## config.mk

```make
export PLATFORM = asap7
export DESIGN_NAME = frame_serializer
export DESIGN_NICKNAME = d
export VERILOG_FILES = /design/src/rtl/frame_serializer.sv
export SDC_FILE = /design/constraint.sdc
export NUM_CORES = 1
export LEC_CHECK = 0
export ABC_AREA = 0
export BUFFER_PORTS_ARGS = -buffer_cell BUFx2_ASAP7_75t_R
export CORE_ASPECT_RATIO = 1.75
export CORE_MARGIN = 2
export CORE_UTILIZATION = 66
export CORNER = WC
export CTS_CLUSTER_SIZE = 30
export DETAILED_ROUTE_END_ITERATION = 16
export GPL_TIMING_DRIVEN = 0
export MAX_ROUTING_LAYER = M5
export PLACE_DENSITY = 0.95
export SYNTH_ARGS = -nofsm -noshare
export SYNTH_HDL_FRONTEND = slang
export SYNTH_SLANG_ARGS = --single-unit
```

## constraint.sdc

```tcl
# times in ps, capacitances in fF
create_clock -name Clk -period 1770 [get_ports Clk]
set_input_delay 177 -clock Clk [delete_from_list [all_inputs] [get_ports Clk]]
set_output_delay 177 -clock Clk [all_outputs]
set_load 5 [all_outputs]
```

## src/rtl/frame_serializer.sv

```systemverilog
// frame_serializer: frame FIFO feeding an MSB-first SBITS-wide serializer with programmable beat clock
module frame_serializer #(
  parameter int FRAME_W = 32,
  parameter int SBITS   = 4,
  parameter int DEPTH   = 4,
  parameter int DEF_DIV = 1
) (
  input  logic               Clk,
  input  logic               Reset,
  input  logic               FrameValid,
  input  logic [FRAME_W-1:0] FrameIn,
  output logic               FrameReady,
  input  logic               ConfigDiv,
  input  logic [31:0]        Din,
  output logic               ConfigErr,
  output logic               TxBusy,
  output logic               ClkTx,
  output logic               DoutValid,
  output logic [SBITS-1:0]   DataOut
);
  localparam int BEATS = FRAME_W / SBITS;
  localparam int BW = BEATS > 1 ? $clog2(BEATS) : 1;
  localparam int AW = $clog2(DEPTH);
  localparam int CW = AW + 1;
  typedef enum logic {IDLE, SHIFT} state_t;
  state_t state;
  logic [FRAME_W-1:0] mem [DEPTH];
  logic [AW-1:0] wr_ptr, rd_ptr;
  logic [CW-1:0] count;
  logic [FRAME_W-1:0] shreg;
  logic [BW-1:0] beat;
  logic [31:0] cyc, div, d_eff;
  logic end_half, frame_done, pop, push, cfg_ok;
  // A pop frees a slot on the same edge, so a full FIFO still takes a frame then.
  always_comb begin
    d_eff = div == '0 ? 32'd1 : div;
    end_half = cyc == d_eff - 32'd1;
    frame_done = state == SHIFT && end_half && ClkTx && beat == BW'(BEATS - 1);
    pop = count != '0 && (state == IDLE || frame_done);
    push = FrameValid && !Reset && (count < CW'(DEPTH) || pop);
    cfg_ok = state == IDLE && count == '0 && !push;
    FrameReady = !Reset && count < CW'(DEPTH);
    TxBusy = state == SHIFT || count != '0;
  end
  // Frame FIFO storage, pointers and occupancy.
  always_ff @(posedge Clk) begin
    if (Reset) begin
      wr_ptr <= '0;
      rd_ptr <= '0;
      count <= '0;
    end else begin
      if (push) mem[wr_ptr] <= FrameIn;
      wr_ptr <= push ? wr_ptr + AW'(1) : wr_ptr;
      rd_ptr <= pop ? rd_ptr + AW'(1) : rd_ptr;
      count <= count + CW'(push) - CW'(pop);
    end
  end
  // Serializer FSM: each beat is D cycles with ClkTx low then D cycles high.
  always_ff @(posedge Clk) begin
    if (Reset) begin
      state <= IDLE;
      shreg <= '0;
      beat <= '0;
      cyc <= '0;
      div <= 32'(DEF_DIV);
      ClkTx <= 1'b0;
      DoutValid <= 1'b0;
      DataOut <= '0;
      ConfigErr <= 1'b0;
    end else begin
      ConfigErr <= ConfigDiv && !cfg_ok;
      if (ConfigDiv && cfg_ok) div <= Din;
      if (pop) begin
        state <= SHIFT;
        shreg <= mem[rd_ptr] << SBITS;
        DataOut <= mem[rd_ptr][FRAME_W-1 -: SBITS];
        DoutValid <= 1'b1;
        ClkTx <= 1'b0;
        cyc <= '0;
        beat <= '0;
      end else if (frame_done) begin
        state <= IDLE;
        DoutValid <= 1'b0;
        DataOut <= '0;
        ClkTx <= 1'b0;
        cyc <= '0;
        beat <= '0;
      end else if (state == SHIFT) begin
        if (!end_half) begin
          cyc <= cyc + 32'd1;
        end else if (!ClkTx) begin
          ClkTx <= 1'b1;
          cyc <= '0;
        end else begin
          ClkTx <= 1'b0;
          cyc <= '0;
          beat <= beat + BW'(1);
          DataOut <= shreg[FRAME_W-1 -: SBITS];
          shreg <= shreg << SBITS;
        end
      end
    end
  end
endmodule

```

## Word-level counts from Yosys, hierarchy flattened

Memory sizes are Yosys's and may differ from the RTL's. A register that Yosys moved wholly into a read port is not among the register bits.
Cells that the tools add are included.

| word-level totals | value |
|---|---|
| register bits after elaboration | 109 |
| memory bits (writable) | 128 |
| input port bits | 68 |
| output and inout bits | 9 |
| logic and storage cells | 76 |
| memories | 1 |

| cells by class | value |
|---|---|
| add/subtract/negate cells | 7 |
| order comparisons | 1 |
| equality and inequality tests | 3 |
| muxes and demuxes | 20 |
| bitwise gates (word level) | 1 |
| reduce and logical (&&, ||, !) cells | 32 |

Memory list:

| memory | depth | bits a word | rd ports | clocked after memory_dff | wr ports | RTL line | RTL |
|---|---|---|---|---|---|---|---|
| mem | 4 | 32 | 1 | 1 | 1 | 27 | `logic [FRAME_W-1:0] mem [DEPTH];` |

Operators by type and width:

| operator | count |
|---|---|
| $mux W32 | 7 |
| $add A32 B1 Y32 const B | 1 |
| $eq A32 B32 Y1 | 1 |
| $logic_not A32 Y1 | 1 |
| $sub A32 B1 Y32 const B | 1 |
| $mux W4 | 5 |
| $reduce_bool A3 Y1 | 4 |
| $logic_and A1 B1 Y1 | 11 |
| $reduce_bool A2 Y1 | 4 |
| $mux W1 | 6 |
| $reduce_and A3 Y1 | 2 |
| $add A2 B1 Y2 const B | 2 |
| $mux W2 | 2 |
| $reduce_and A4 Y1 | 1 |
| $add A3 B1 Y3 | 1 |
| $add A3 B1 Y3 const B | 1 |
| $eq A3 B3 Y1 const B | 1 |
| $logic_not A1 Y1 | 3 |
| $logic_not A3 Y1 | 1 |
| $logic_or A1 B1 Y1 | 3 |
| $lt A3 B3 Y1 const B | 1 |
| $reduce_or A3 Y1 | 1 |
| $sub A3 B1 Y3 | 1 |
| $ne A2 B1 Y1 const B | 1 |
| other kinds (2) | 2 |

## Logic depth before layout (Yosys ltp)

Gate-level depths: netlist (run 1).

| logic depth | value |
|---|---|
| word-level depth | 15 |
| mapped depth | 15 |
| mapped depth without buffers | 13 |

## Least setup slack after synthesis (run 1)

OpenSTA, ideal clock, no wires.

| timing path | value |
|---|---|
| path type | register -> register |
| from | register state |
| to | register cyc[31] |
| setup time | 28.1 ps |
| data arrival time | 874.3 ps |
| required time | 1741.9 ps |
| setup slack | 867.5 ps |
| stages on the path, launching flop included | 13 |
| buffers on the path | 1 |
| clock period less this slack | 902.5 ps |
| cell sequence | DFFHQNx1 -> BUFx3 -> OR5x1 -> OR5x1 -> OR5x1 -> OR5x1 -> OR3x1 -> OR3x1 -> OR2x2 -> OR5x1 -> OR3x1 -> XOR2x2 -> AND2x2 |

| on the way | value |
|---|---|
| cells in the longest elaborated chain, start to end | 6 |
| elaborated cells between the ends (all ways) | 7 |
| classes of those cells | bitwise (1); reduce/logical (6) |

Ends and longest elaborated chain:

| element | RTL line | RTL |
|---|---|---|
| from (decl) | 26 | `state_t state;` |
| from (signal assigned) | 61 | `state <= IDLE;` |
| from (signal assigned) | 74 | `state <= SHIFT;` |
| from (signal assigned) | 82 | `state <= IDLE;` |
| $logic_and A1 B1 Y1 (3 in a row) | 38 | `frame_done = state == SHIFT && end_half && ClkTx && beat == BW'(BEATS - 1);` |
| $logic_or A1 B1 Y1 | 39 | `pop = count != '0 && (state == IDLE \|\| frame_done);` |
| $logic_and A1 B1 Y1 | 39 |  |
| $reduce_or A3 Y1 (no source line) | - |  |
| to (signal assigned) | 90 | `cyc <= cyc + 32'd1;` |
| to (decl) | 32 | `logic [31:0] cyc, div, d_eff;` |

Several ways; a longest one is shown, not always the timed one.
A chain may end at the register's enable or synchronous reset.

## Final worst setup path (run 1)

Same ends and word-level chain as after synthesis.

==> results of run 1 <==
[cells by family (layout without fill, tap and decap cells)]
family | count (synthesis) | count (layout)
AOI/OAI and AO/OA | 365 | 365
xor gates and xnor gates | 60 | 60
DFF | 239 | 239
and+or+nand+nor | 463 | 463
adders and majority gates | 2 | 2
buffers and inverters | 224 | 324
[registers in the layout, summed over array words and instances (netlist names), 3 cells and up, named ones only]
signal / count
count: 3
shreg: 28
beat: 3
DataOut: 4
mem: 128
div: 32
cyc: 32
[cell usage in the layout, fill, tap and decap left out, types with 2 or more instances in the layout]
master                  n
DFFHQNx1_ASAP7_75t_R  239
BUFx2_ASAP7_75t_R     199
NAND2x1_ASAP7_75t_R   178
OA21x2_ASAP7_75t_R    114
AO21x1_ASAP7_75t_R    100
INVx1_ASAP7_75t_R      99
OA211x2_ASAP7_75t_R    85
NOR2x1_ASAP7_75t_R     83
AND3x1_ASAP7_75t_R     55
AND2x2_ASAP7_75t_R     49
XNOR2x2_ASAP7_75t_R    38
AND4x1_ASAP7_75t_R     32
XOR2x2_ASAP7_75t_R     22
OR3x1_ASAP7_75t_R      20
AOI211x1_ASAP7_75t_R   20
OAI21x1_ASAP7_75t_R    17
BUFx16f_ASAP7_75t_R    12
OR5x1_ASAP7_75t_R      11
OR2x2_ASAP7_75t_R      10
AND5x1_ASAP7_75t_R      8
NAND3x1_ASAP7_75t_R     7
AO22x1_ASAP7_75t_R      6
AOI21x1_ASAP7_75t_R     6
OR4x1_ASAP7_75t_R       6
AOI22x1_ASAP7_75t_R     5
OAI22x1_ASAP7_75t_R     5
NOR3x1_ASAP7_75t_R      4
AO32x1_ASAP7_75t_R      4
BUFx10_ASAP7_75t_R      4
BUFx8_ASAP7_75t_R       3
BUFx3_ASAP7_75t_R       2
BUFx24_ASAP7_75t_R      2
[routing by layer]
layer  wire length [um]  global-route usage, %  up-vias
M1                    -                      -     4740
M5                  217                   4.12        0
M7                    0                      -        -
M4                  323                   2.00      138
M2                 1130                   19.2     6665
M6                    0                      -        0
M3                 2170                   26.6      772
[through the flow]
stage | power (W) | setup slack [ps] | hold slack [ps]
6_report | 0.000540 | 805 | 77.6
5_1_grt | 0.000554 | 787 | 79.5
4_1_cts | 0.000538 | 810 | 77.7
3_5_place_dp | 0.000437 | 817 | 77.6
3_3_place_gp | 0.000433 | 824 | 76.9
2_1_floorplan | 0.000403 | 868 | 74.8
[final timing paths]
kind / from / end / slack [ps] / depth (start not counted)
hold / removal: shreg[29] / shreg[29] / 78 / 1
setup / recovery: state / cyc[31] / 805 / 12
setup reg to reg: state / cyc[31] / 805 / 12
hold reg to reg: shreg[29] / shreg[29] / 78 / 1
[critical path: cells and delay by family (launching register included)]
kind          cells  cell delay, ps
xor+xnor          1              54
buf+inv           1              48
flops             1              76
simple gates     10             766
[report_power, final]
group          internal (W)  switching (W)
registers          0.000185      0.0000284
clock network     0.0000588      0.0000446
logic              0.000116       0.000105
total              0.000360       0.000178
[layout make-up]
type / count / share of cell area (%)
buffer: 125 / 4.76
clock inverter: 2 / 0.250
tap: 158 / 2.40
clock buffer: 22 / 3.22
multi-input combinational: 890 / 48.0
timing repair buffer: 76 / 2.88
sequential: 239 / 36.3
inverter: 99 / 2.25
==> reports/results.txt, run 1 <==
The flow ran to the end, and the final reports show no timing, DRC or antenna violations. The first global-routing pass estimated 5.88 mm of wire. The cell sitting at the root of the clock tree is a BUFx8_ASAP7_75t_R. The final-layout fill cell count was 1201; the synthesized netlist net count was 1422. The run gives 0 as the number of diodes added for antenna fixing. STA classifies the critical path startpoint as a register. Yosys attributes the largest share of cell area to DFFHQNx1_ASAP7_75t_R, NAND2x1_ASAP7_75t_R, OA21x2_ASAP7_75t_R. In the synthesized netlist the dominant register cell turns out to be DFFHQNx1_ASAP7_75t_R. The final count of hold timing violations is 0.

The average detailed-routed wire length per instance was 2.38 um; the number of remaining DRC errors was 0. After clock tree synthesis, the flow added hold-fix buffers numbering 0. Walking the worst path, the cells encountered are BUFx3 > OR5x1 > OR5x1 > OR5x1 > OR5x1 > OR3x1 > OR3x1 > OR2x2 > OR5x1 > OR3x1 > XOR2x2 > AND2x2. The top cell type by area accounts for 39.8% of the synthesized area. In this run the mean area of a mapped cell was 0.130 sq um. Synthesis produced a netlist whose cell count is 1353. The cell that appears most often on the critical path is OR5x1_ASAP7_75t_R. The post-route clock skew was 13.0 ps; the clock buffer count from CTS was 14.

The last weighted congestion value of the routability-driven placer came out at 0.677. The share of the Yosys chip area taken by registers is 39.8%. The run gives 3 as the maximum count of clock buffers along a single path. After synthesis the netlist holds a flip-flop and latch count of 239. The netlist uses 33 different library cells. The number of placed instances, taps included, is 1587.

In the final design database the tool counted 1514 nets. For this run, the top clock speed supported by timing is 1040 MHz. The tools report the pin count of the biggest net entering global routing as 28. Clock tree synthesis found a total of 239 sinks. Of the cells placed in the final design, the portion with a size suffix greater than 1 is 37.6%.

Summed over all layers, the routed wires come to 3.84 mm. Cells fill 73.5% of the core in the end. The chip width works out to 16.3 um. Data on the critical path is required at its endpoint by 1869 ps. The tools report the overall global routing resource usage as 14.2%. Dividing the detail-routed via count by the number of cells gives 7.64. TritonCTS built the clock tree. In the final layout, the multi-input gates occupy 92.2 sq um. The proportion of synthesized flip-flops having asynchronous set or reset came out at 0%. The number of setup buffers added after CTS is 0. The commonest cells after synthesis are DFFHQNx1_ASAP7_75t_R, NAND2x1_ASAP7_75t_R, BUFx2_ASAP7_75t_R. The simple-gate portion of the synthesized area is 24.2%, and the placed wire-length estimate is 2.94 mm.

For the leakage power, the log shows 2380 nW. The worst path in the final design needs a cycle of 965 ps, including I/O delays and setup. Registers take 69.7 sq um.

The non-filler instance count after layout is 1611. The share of the synthesized netlist area taken by xor and xnor gates works out to 5.49%. IR analysis of the VDD net gives a maximum drop of 0.922 mV. For this design, the slowest cell found on the critical path is OR5x1_ASAP7_75t_R.

For this run, the slowest stage of the critical path takes 107 ps. Buffers placed on the I/O ports in this run total 76. The row count came out at 79. The logs give 1 for the H-tree depth reported by CTS and 0 for the number of failing setup endpoints in the final timing report. The placed instances occupy a cell area of 185 sq um. The number of global-route vias before repair was 11600; the clock latency reported for the late side of the worst-skew pair was 120 ps. In this run the worst path has a maximum fanout of 10. The run gives 4 as the count of TritonRoute iterations in the first routing pass.

The biggest area contributor in the post-synthesis netlist is DFFHQNx1_ASAP7_75t_R. The starting density of the core was 67.1%; the area of the placeable core was 261 sq um. Die height: 25.6 um. The synthesized netlist devotes 0.191% of its cell area to adder and majority cells. Headroom to the max-slew limit came out at 65.9%. Data arrives at the worst endpoint at 1065 ps. The tools report the Yosys warning count as 1.

The tightest min-delay check is of the reg -> reg type. STA classifies the critical path endpoint as a register. Dividing total power by cell area gives a power density of 2810 nW/um^2. Setup repair after global routing left no endpoint under its margin.

The share of the synthesized area in compound gates (AO/OA/AOI/OAI) was 22.7%; the overall die area was 417 sq um. 77 I/O pins were placed. The pin slew with the least headroom to its limit is 109 ps. After global routing the overflow that remains totals 0.

After layout, the worst path uses 54.5% of the clock period. The first routing iteration left 344 violations. The detail route stage leaves a number of antenna-violating nets equal to 0. Post-CTS repair changed the size of 0 cells. The classification of the worst setup path is reg -> reg.

By area, the combinational part of the netlist is dominated by simple AND/OR/NAND/NOR gates. The netlist area before placement was 175 sq um. The number of violations of the max-capacitance limit was 0; the clock-pin slew reported for the worst setup and hold paths after clock tree synthesis was 26 ps.

The most numerous cell in the Yosys netlist was DFFHQNx1_ASAP7_75t_R. The post-synthesis to final-layout area growth was 9.59%; the number of vias after detailed routing was 12300. The logs give 0 for the total count of max-transition violations in the final report and 192 sq um for the post-layout instance area. Setup total negative slack on the finished layout was measured at 0 ps.
Power figures use the tool's default switching activity.
==> run 2: changes to the inputs <==
--- a/config.mk
+++ b/config.mk
@@ -9,13 +9,13 @@
 export BUFFER_PORTS_ARGS = -buffer_cell BUFx2_ASAP7_75t_R
 export CORE_ASPECT_RATIO = 1.75
 export CORE_MARGIN = 2
-export CORE_UTILIZATION = 66
+export CORE_UTILIZATION = 55
 export CORNER = WC
 export CTS_CLUSTER_SIZE = 30
 export DETAILED_ROUTE_END_ITERATION = 16
 export GPL_TIMING_DRIVEN = 0
 export MAX_ROUTING_LAYER = M5
-export PLACE_DENSITY = 0.95
+export PLACE_DENSITY = 0.88
 export SYNTH_ARGS = -nofsm -noshare
 export SYNTH_HDL_FRONTEND = slang
 export SYNTH_SLANG_ARGS = --single-unit
==> constraint.sdc (replaced) <==
# times in ps, capacitances in fF
create_clock -name Clk -period 820 [get_ports Clk]
set_input_delay 82 -clock Clk [delete_from_list [all_inputs] [get_ports Clk]]
set_output_delay 82 -clock Clk [all_outputs]
set_load 5 [all_outputs]
==> run 2 against run 1 <==
Net effect:
- wire length rose by 0.73%
- combinational power rose by 130%
- die area rose by 16%
- global-route usage fell by 2.0 points
- largest power group unchanged
- design area rose by 4.4%
- highest routed layer unchanged
- largest cell class unchanged
- core utilization fell by 9.0 points
==> reports/results.txt, run 2 (synthesis gave the netlist of run 1 again) <==
The flow ran to the end, and the final reports show no timing, DRC or antenna violations. The detailed router finished its first iteration with 205 violations. Pin count of the biggest net entering global routing: 28. STA classifies the critical path endpoint as a register.

By startpoint and endpoint, the worst setup path is classified as reg -> reg. In the final design database the tool counted 1582 nets. The register with the most flip-flops in the layout has 128 of them. The logs give 1 for the H-tree depth reported by CTS and 239 for the clock sink count.

The first global-routing pass estimated 5.91 mm of wire. The total overflow left after global routing is 0. Power spread over the standard cell area amounts to 5900 nW/um^2. The pin slew with the least headroom to its limit was 116 ps. The clock buffer count from CTS is 14, and the largest vdd supply drop is 2.18 mV. Post-synthesis to final-layout area growth: 14.4%. CTS placed an instance of BUFx8_ASAP7_75t_R at the clock tree root. 77 I/O pins were placed. The per-cell via count in the routed design was 7.29; the number of failing setup endpoints in the final timing report was 0.

Input and output buffers added on the ports amount to 76. The post-layout instance area is 201 sq um, and the maximum count of clock buffers along a single path is 3. The total count of max-transition violations in the final report was 0; the leakage power was 2550 nW. The number of diodes added for antenna fixing is 0, and the clock-pin slew reported for the worst setup and hold paths after clock tree synthesis is 26 ps. In the layout the commonest cells are DFFHQNx1_ASAP7_75t_R, BUFx2_ASAP7_75t_R, NAND2x1_ASAP7_75t_R. Derived from the worst setup path, the maximum achievable clock frequency is 1230 MHz.

The tools report the non-filler instance count after layout as 1692. The run gives 913 ps as the required time of the critical path. In this run the worst path has a maximum fanout of 4. The die height was 27.6 um; the count of TritonRoute iterations in the first routing pass was 6. The tightest min-delay check is of the in -> reg type. The post-route clock skew was 13.3 ps. For the overall global routing resource usage, the log shows 12.2%. Setup repair after global routing left no endpoint under its margin.

Number of nets with antenna violations after routing: 0. The worst path uses 98.8% of the clock period. The design draws 0.00118 W. The largest registers in the layout are mem (128), cyc (32), div (32). Final wirelength: 3.87 mm.

The row count was 86; the final count of hold timing violations was 0. The average detailed-routed wire length per instance came out at 2.29 um. The instance area after placement is 186 sq um, and the number of violations of the max-capacitance limit is 0. The floorplan step defined a die boundary enclosing 483 sq um. For the area of the placeable core, the log shows 311 sq um. The floorplan step set the die width to 17.5 um. TritonCTS built the clock tree. Once the floorplan was initialized, standard cells occupied 56.4% of the core. For the instance count after placement with tap cells included, the log shows 1601. The largest register by flop count was mem. The most common cell after layout, fill and taps aside was DFFHQNx1_ASAP7_75t_R. For this run, design rule violations remaining after detail routing come to 0. After legalization and detailed placement, the total HPWL measured 2.91 mm. Core occupancy in the finished layout: 64.5%. Summing over every cut layer, the via total after detailed routing is 12300. The number of global-route vias before repair is 11700, and the minimum clock period after layout is 810 ps. Cells with a size suffix above 1 make up 41.3% of the layout. For the arrival time reported for the critical path endpoint, the log shows 904 ps. Routability-driven placement finished with a final weighted congestion of 0.675. STA classifies the critical path startpoint as a register. The run gives 120 ps as the clock latency reported for the late side of the worst-skew pair. Headroom to the max-slew limit came out at 63.7%.
==> run 2: metal layers <==
| layer | GRT usage [%] | vias to the layer above | wire length (um) |
|---|---|---|---|
| M1 | - | 4875 | - |
| M2 | 17.0 | 6734 | 1210 |
| M3 | 23.1 | 630 | 2210 |
| M4 | 1.69 | 89 | 292 |
| M5 | 2.74 | 0 | 154 |
| M6 | - | 0 | 0 |
| M7 | - | - | 0 |
==> run 2: final timing paths <==
check             startpoint   endpoint  slack (ps)  cells after the start
hold / removal    FrameIn[6]  mem[1][6]           3                      2
setup reg to reg      cyc[2]    cyc[30]          10                     12
setup / recovery      cyc[2]    cyc[30]          10                     12
hold reg to reg    shreg[29]  shreg[29]          81                      1
==> run 2: final cells by class <==
cell class / count / area [sq um]
Sequential cell: 239 / 69.7
Timing Repair Buffer: 145 / 10.6
Tap cell: 172 / 5.02
Clock buffer: 20 / 5.88
Fill cell: 1401 / 110
Inverter: 99 / 4.33
Buffer: 123 / 11.0
Multi-Input combinational cell: 891 / 93.0
Clock inverter: 3 / 1.08
==> run 2: worst max-delay path: stages (launching register included) <==
cell	delay, ps
DFFHQNx1_ASAP7_75t_R	104
OR5x1_ASAP7_75t_R	85
OR5x1_ASAP7_75t_R	81
OR5x1_ASAP7_75t_R	71
OR5x1_ASAP7_75t_R	71
OR3x1_ASAP7_75t_R	58
OR3x1_ASAP7_75t_R	56
OR2x2_ASAP7_75t_R	46
OR5x1_ASAP7_75t_R	82
BUFx3_ASAP7_75t_R	37
OR2x2_ASAP7_75t_R	38
NAND2x1_ASAP7_75t_R	17
AND3x1_ASAP7_75t_R	39
==> run 2: per-stage QoR <==
stage	TNS, ps	hold slack [ps]	setup WS (ps)
floorplan	-107	74.8	-69.9
finish	0	3.34	9.54
global placement	-12524	77.0	-113
global route	0	0.264	0.637
CTS	0	0.00429	0.303
detailed placement	-13204	80.2	-118
==> run 2: power breakdown <==
group	leakage (nW)	switching (W)	total [W]	internal, W
logic	1720	0.000237	0.000509	0.000269
clock network	135	0.0000975	0.000220	0.000122
registers	700	0.0000549	0.000455	0.000400
==> run 2: what timing repair did <==
item	4_1_cts	5_1_grt
pin swaps	7	4
endpoints found under the setup margin	198	123
gates resized for setup	70	5
hold buffers	6	7
setup buffers	29	27
endpoints found under the hold margin	9	9
gates cloned	1	0
==> run 3: changes to the inputs <==
--- a/config.mk
+++ b/config.mk
@@ -16,6 +16,7 @@
 export GPL_TIMING_DRIVEN = 0
 export MAX_ROUTING_LAYER = M5
 export PLACE_DENSITY = 0.88
+export RECOVER_POWER = 25
 export SYNTH_ARGS = -nofsm -noshare
 export SYNTH_HDL_FRONTEND = slang
 export SYNTH_SLANG_ARGS = --single-unit
==> run 3 against run 2 <==
Net effect:
- core utilization decreased by 0.056 points
- non-clock buffer count is the same
- register-to-register slack is essentially flat
- final cell count is the same
- hold slack better by 0.14 ps
- clock skew decreased by 0.23 ps
- critical path depth unchanged
- combinational power about the same
- sequential share of layout area is essentially flat
- count of clock-buffer cells in the layout is the same
- critical path type unchanged
- critical endpoint unchanged
==> reports/results.txt, run 3 (synthesis gave the netlist of run 1 again) <==
The flow ran to the end, and the final reports show no timing, DRC or antenna violations. The number of vias after detailed routing was 12300. Measured along the y axis, the die boundary spans 27.6 um. The final wirelength came out at 3.87 mm.

In this run the horizontal extent of the chip is 17.5 um. The setup path with the least slack is of type reg -> reg. The tools report the clock sink count as 239. The power per cell area was 5900 nW/um^2; the overall power after layout was 0.00118 W. The detail route stage leaves a number of antenna-violating nets equal to 0.

Entering global routing, the biggest net connects 28 pins. For the number of global-route vias before repair, the log shows 11700. VDD sags by at most 2.17 mV. The number of port buffers came out at 76. The kind of end point of the critical path was a register. The final worst setup slack is 9.70 ps. Registers take 69.7 sq um. The path class of the tightest hold or removal check is in -> reg. After global routing the overflow that remains totals 0.

The library cell used most frequently in the layout, excluding fill and tap cells, is DFFHQNx1_ASAP7_75t_R. The arrival time reported for the critical path endpoint is 903 ps, and the final total negative setup slack is 0 ps. The run gives 0.000389 W as the switching power of the nets. The minimum clock period after layout was 810 ps; the sequential share of power was 38.5%.

For the part of the total power dissipated in the clock network, the log shows 18.6%. The final count of hold timing violations was 0; the non-filler instance count after layout was 1692. The final hold slack came out at 3.48 ps. At the pin with the least slew margin, the transition time is 106 ps.

The total count of max-transition violations in the final report is 0, and the per-cell via count in the routed design is 7.30. The tools report the overall die area as 483 sq um. The library cells used most frequently in the layout, excluding fill and tap cells, are DFFHQNx1_ASAP7_75t_R, BUFx2_ASAP7_75t_R, NAND2x1_ASAP7_75t_R.

Buffer cell driving the clock tree root: BUFx8_ASAP7_75t_R. In the final layout, the multi-input gates occupy 92.9 sq um. The internal power of the cells totals 0.000791 W. H-tree depth reported by CTS: 1.

Detailed placement ended at an HPWL of 2.91 mm. The leakage power came out at 2550 nW. TritonCTS created 14 clock buffers. In the final layout, the registers with the most flip-flops are mem (128), cyc (32), div (32). The congestion estimate from routability-driven global placement came to 0.675. For this run, the top clock speed supported by timing is 1230 MHz. Setup repair after global routing left no endpoint under its margin. Number of flip-flops under the largest register name: 128. mem holds more flip-flops than any other register. The startpoint class of the critical path was a register. The logs give 42.9% for the part of the power in combinational logic and 3 for the maximum count of clock buffers along a single path. Compared with the post-synthesis result, the final layout area differs by 14.3%.

The overall global routing resource usage is 12.2%. For the worst setup path, the data required time is 912 ps. The number of diodes added for antenna fixing is 0. Pin placement for this block handled 77 I/O pins.

TritonCTS built the clock tree. After detailed placement, the design holds a cell count of 1601. The initial utilization of the core area, before any placement, comes to 56.4%. In this run switching power makes up 32.9% of total power. In the final layout, the share of cells above drive strength 1 is 41.2%. The core region is 311 sq um. Before CTS, the worst setup slack after placement is -118 ps. The tool flagged a number of max-cap violations equal to 0. Setup violations remaining at the end of the flow were counted as 0. The average detailed-routed wire length per instance is 2.29 um, and the period utilization is 98.8%. Clock-pin slew reported for the worst setup and hold paths after clock tree synthesis: 26 ps.

After detailed routing, the number of remaining DRC violations is 0. In this run the tightest slew margin relative to its limit is 66.9%. The largest fanout on the critical path was 4. The filler cells instantiated in the layout total 1403. The run gives 1582 as the final-stage net count. The tools report the count of TritonRoute iterations in the first routing pass as 4. The clock latency reported for the late side of the worst-skew pair came out at 119 ps. The run gives 13.1 ps as the post-route clock skew. The first global-routing pass estimated 5.91 mm of wire. The first routing iteration left 229 violations.

Row generation in the floorplan step produced 86 rows.
[run 3: cell types whose count changed in the layout (fill, tap and decap cells not counted)]
cell,delta
BUFx4_ASAP7_75t_R,+1
BUFx6f_ASAP7_75t_R,-1
NOR3x1_ASAP7_75t_R,+1
NOR3x2_ASAP7_75t_R,-1
[run 3: power groups by stage]
| stage | Sequential [W] | Combinational, W | Clock [W] |
|---|---|---|---|
| finish | 0.000455 | 0.000508 | 0.000220 |
| CTS | 0.000457 | 0.000494 | 0.000220 |
| global placement | 0.000469 | 0.000462 | 0 |
| floorplan | 0.000461 | 0.000409 | 0 |
| global route | 0.000459 | 0.000527 | 0.000227 |
| detailed placement | 0.000470 | 0.000468 | 0 |
[run 3: layout make-up]
type,instances,share of cell area [%]
Multi-Input combinational cell,891,46.3
Sequential cell,239,34.8
Buffer,123,5.46
Timing Repair Buffer,145,5.29
Clock buffer,20,2.93
Tap cell,172,2.50
Inverter,99,2.16
Clock inverter,3,0.538
[run 3: final timing paths]
check / cells past startpoint / to / slack, ps / startpoint
worst max-delay path: 12 / cyc[30] / 10 / cyc[2]
worst min-delay path: 2 / mem[1][6] / 3 / FrameIn[6]
worst max register to register: 12 / cyc[30] / 10 / cyc[2]
worst min register to register: 1 / shreg[29] / 80 / shreg[29]
[run 3: metal layers]
metal  vias up  track usage [%]  wire length [um]
M7           -                -                 0
M6           0                -                 0
M5           0             2.74               155
M4          86             1.69               300
M3         662             23.1              2210
M2        6721             17.0              1200
M1        4876                -                 -
[run 3: through the flow]
step | area (sq um) | utilization [%]
6_report | 200 | 64.5
5_1_grt | 200 | 64.5
4_1_cts | 198 | 63.7
3_5_place_dp | 186 | 59.9
3_3_place_gp | 186 | 59.9
2_1_floorplan | 176 | -
[run 3: timing repair]
action / CTS / global route
pin swaps: 7 / 4
endpoints found under the hold margin: 9 / 9
gates resized for setup: 70 / 5
gates cloned: 1 / 0
endpoints found under the setup margin: 198 / 123
hold buffers: 6 / 7
setup buffers: 29 / 27
[run 3: worst max-delay path, cell delays in order (launching register included)]
cell and delay [ps]:
DFFHQNx1_ASAP7_75t_R 103, OR5x1_ASAP7_75t_R 86, OR5x1_ASAP7_75t_R 81, OR5x1_ASAP7_75t_R 71, OR5x1_ASAP7_75t_R 71, OR3x1_ASAP7_75t_R 58
OR3x1_ASAP7_75t_R 56, OR2x2_ASAP7_75t_R 46, OR5x1_ASAP7_75t_R 82, BUFx3_ASAP7_75t_R 37, OR2x2_ASAP7_75t_R 38, NAND2x1_ASAP7_75t_R 17
AND3x1_ASAP7_75t_R 39
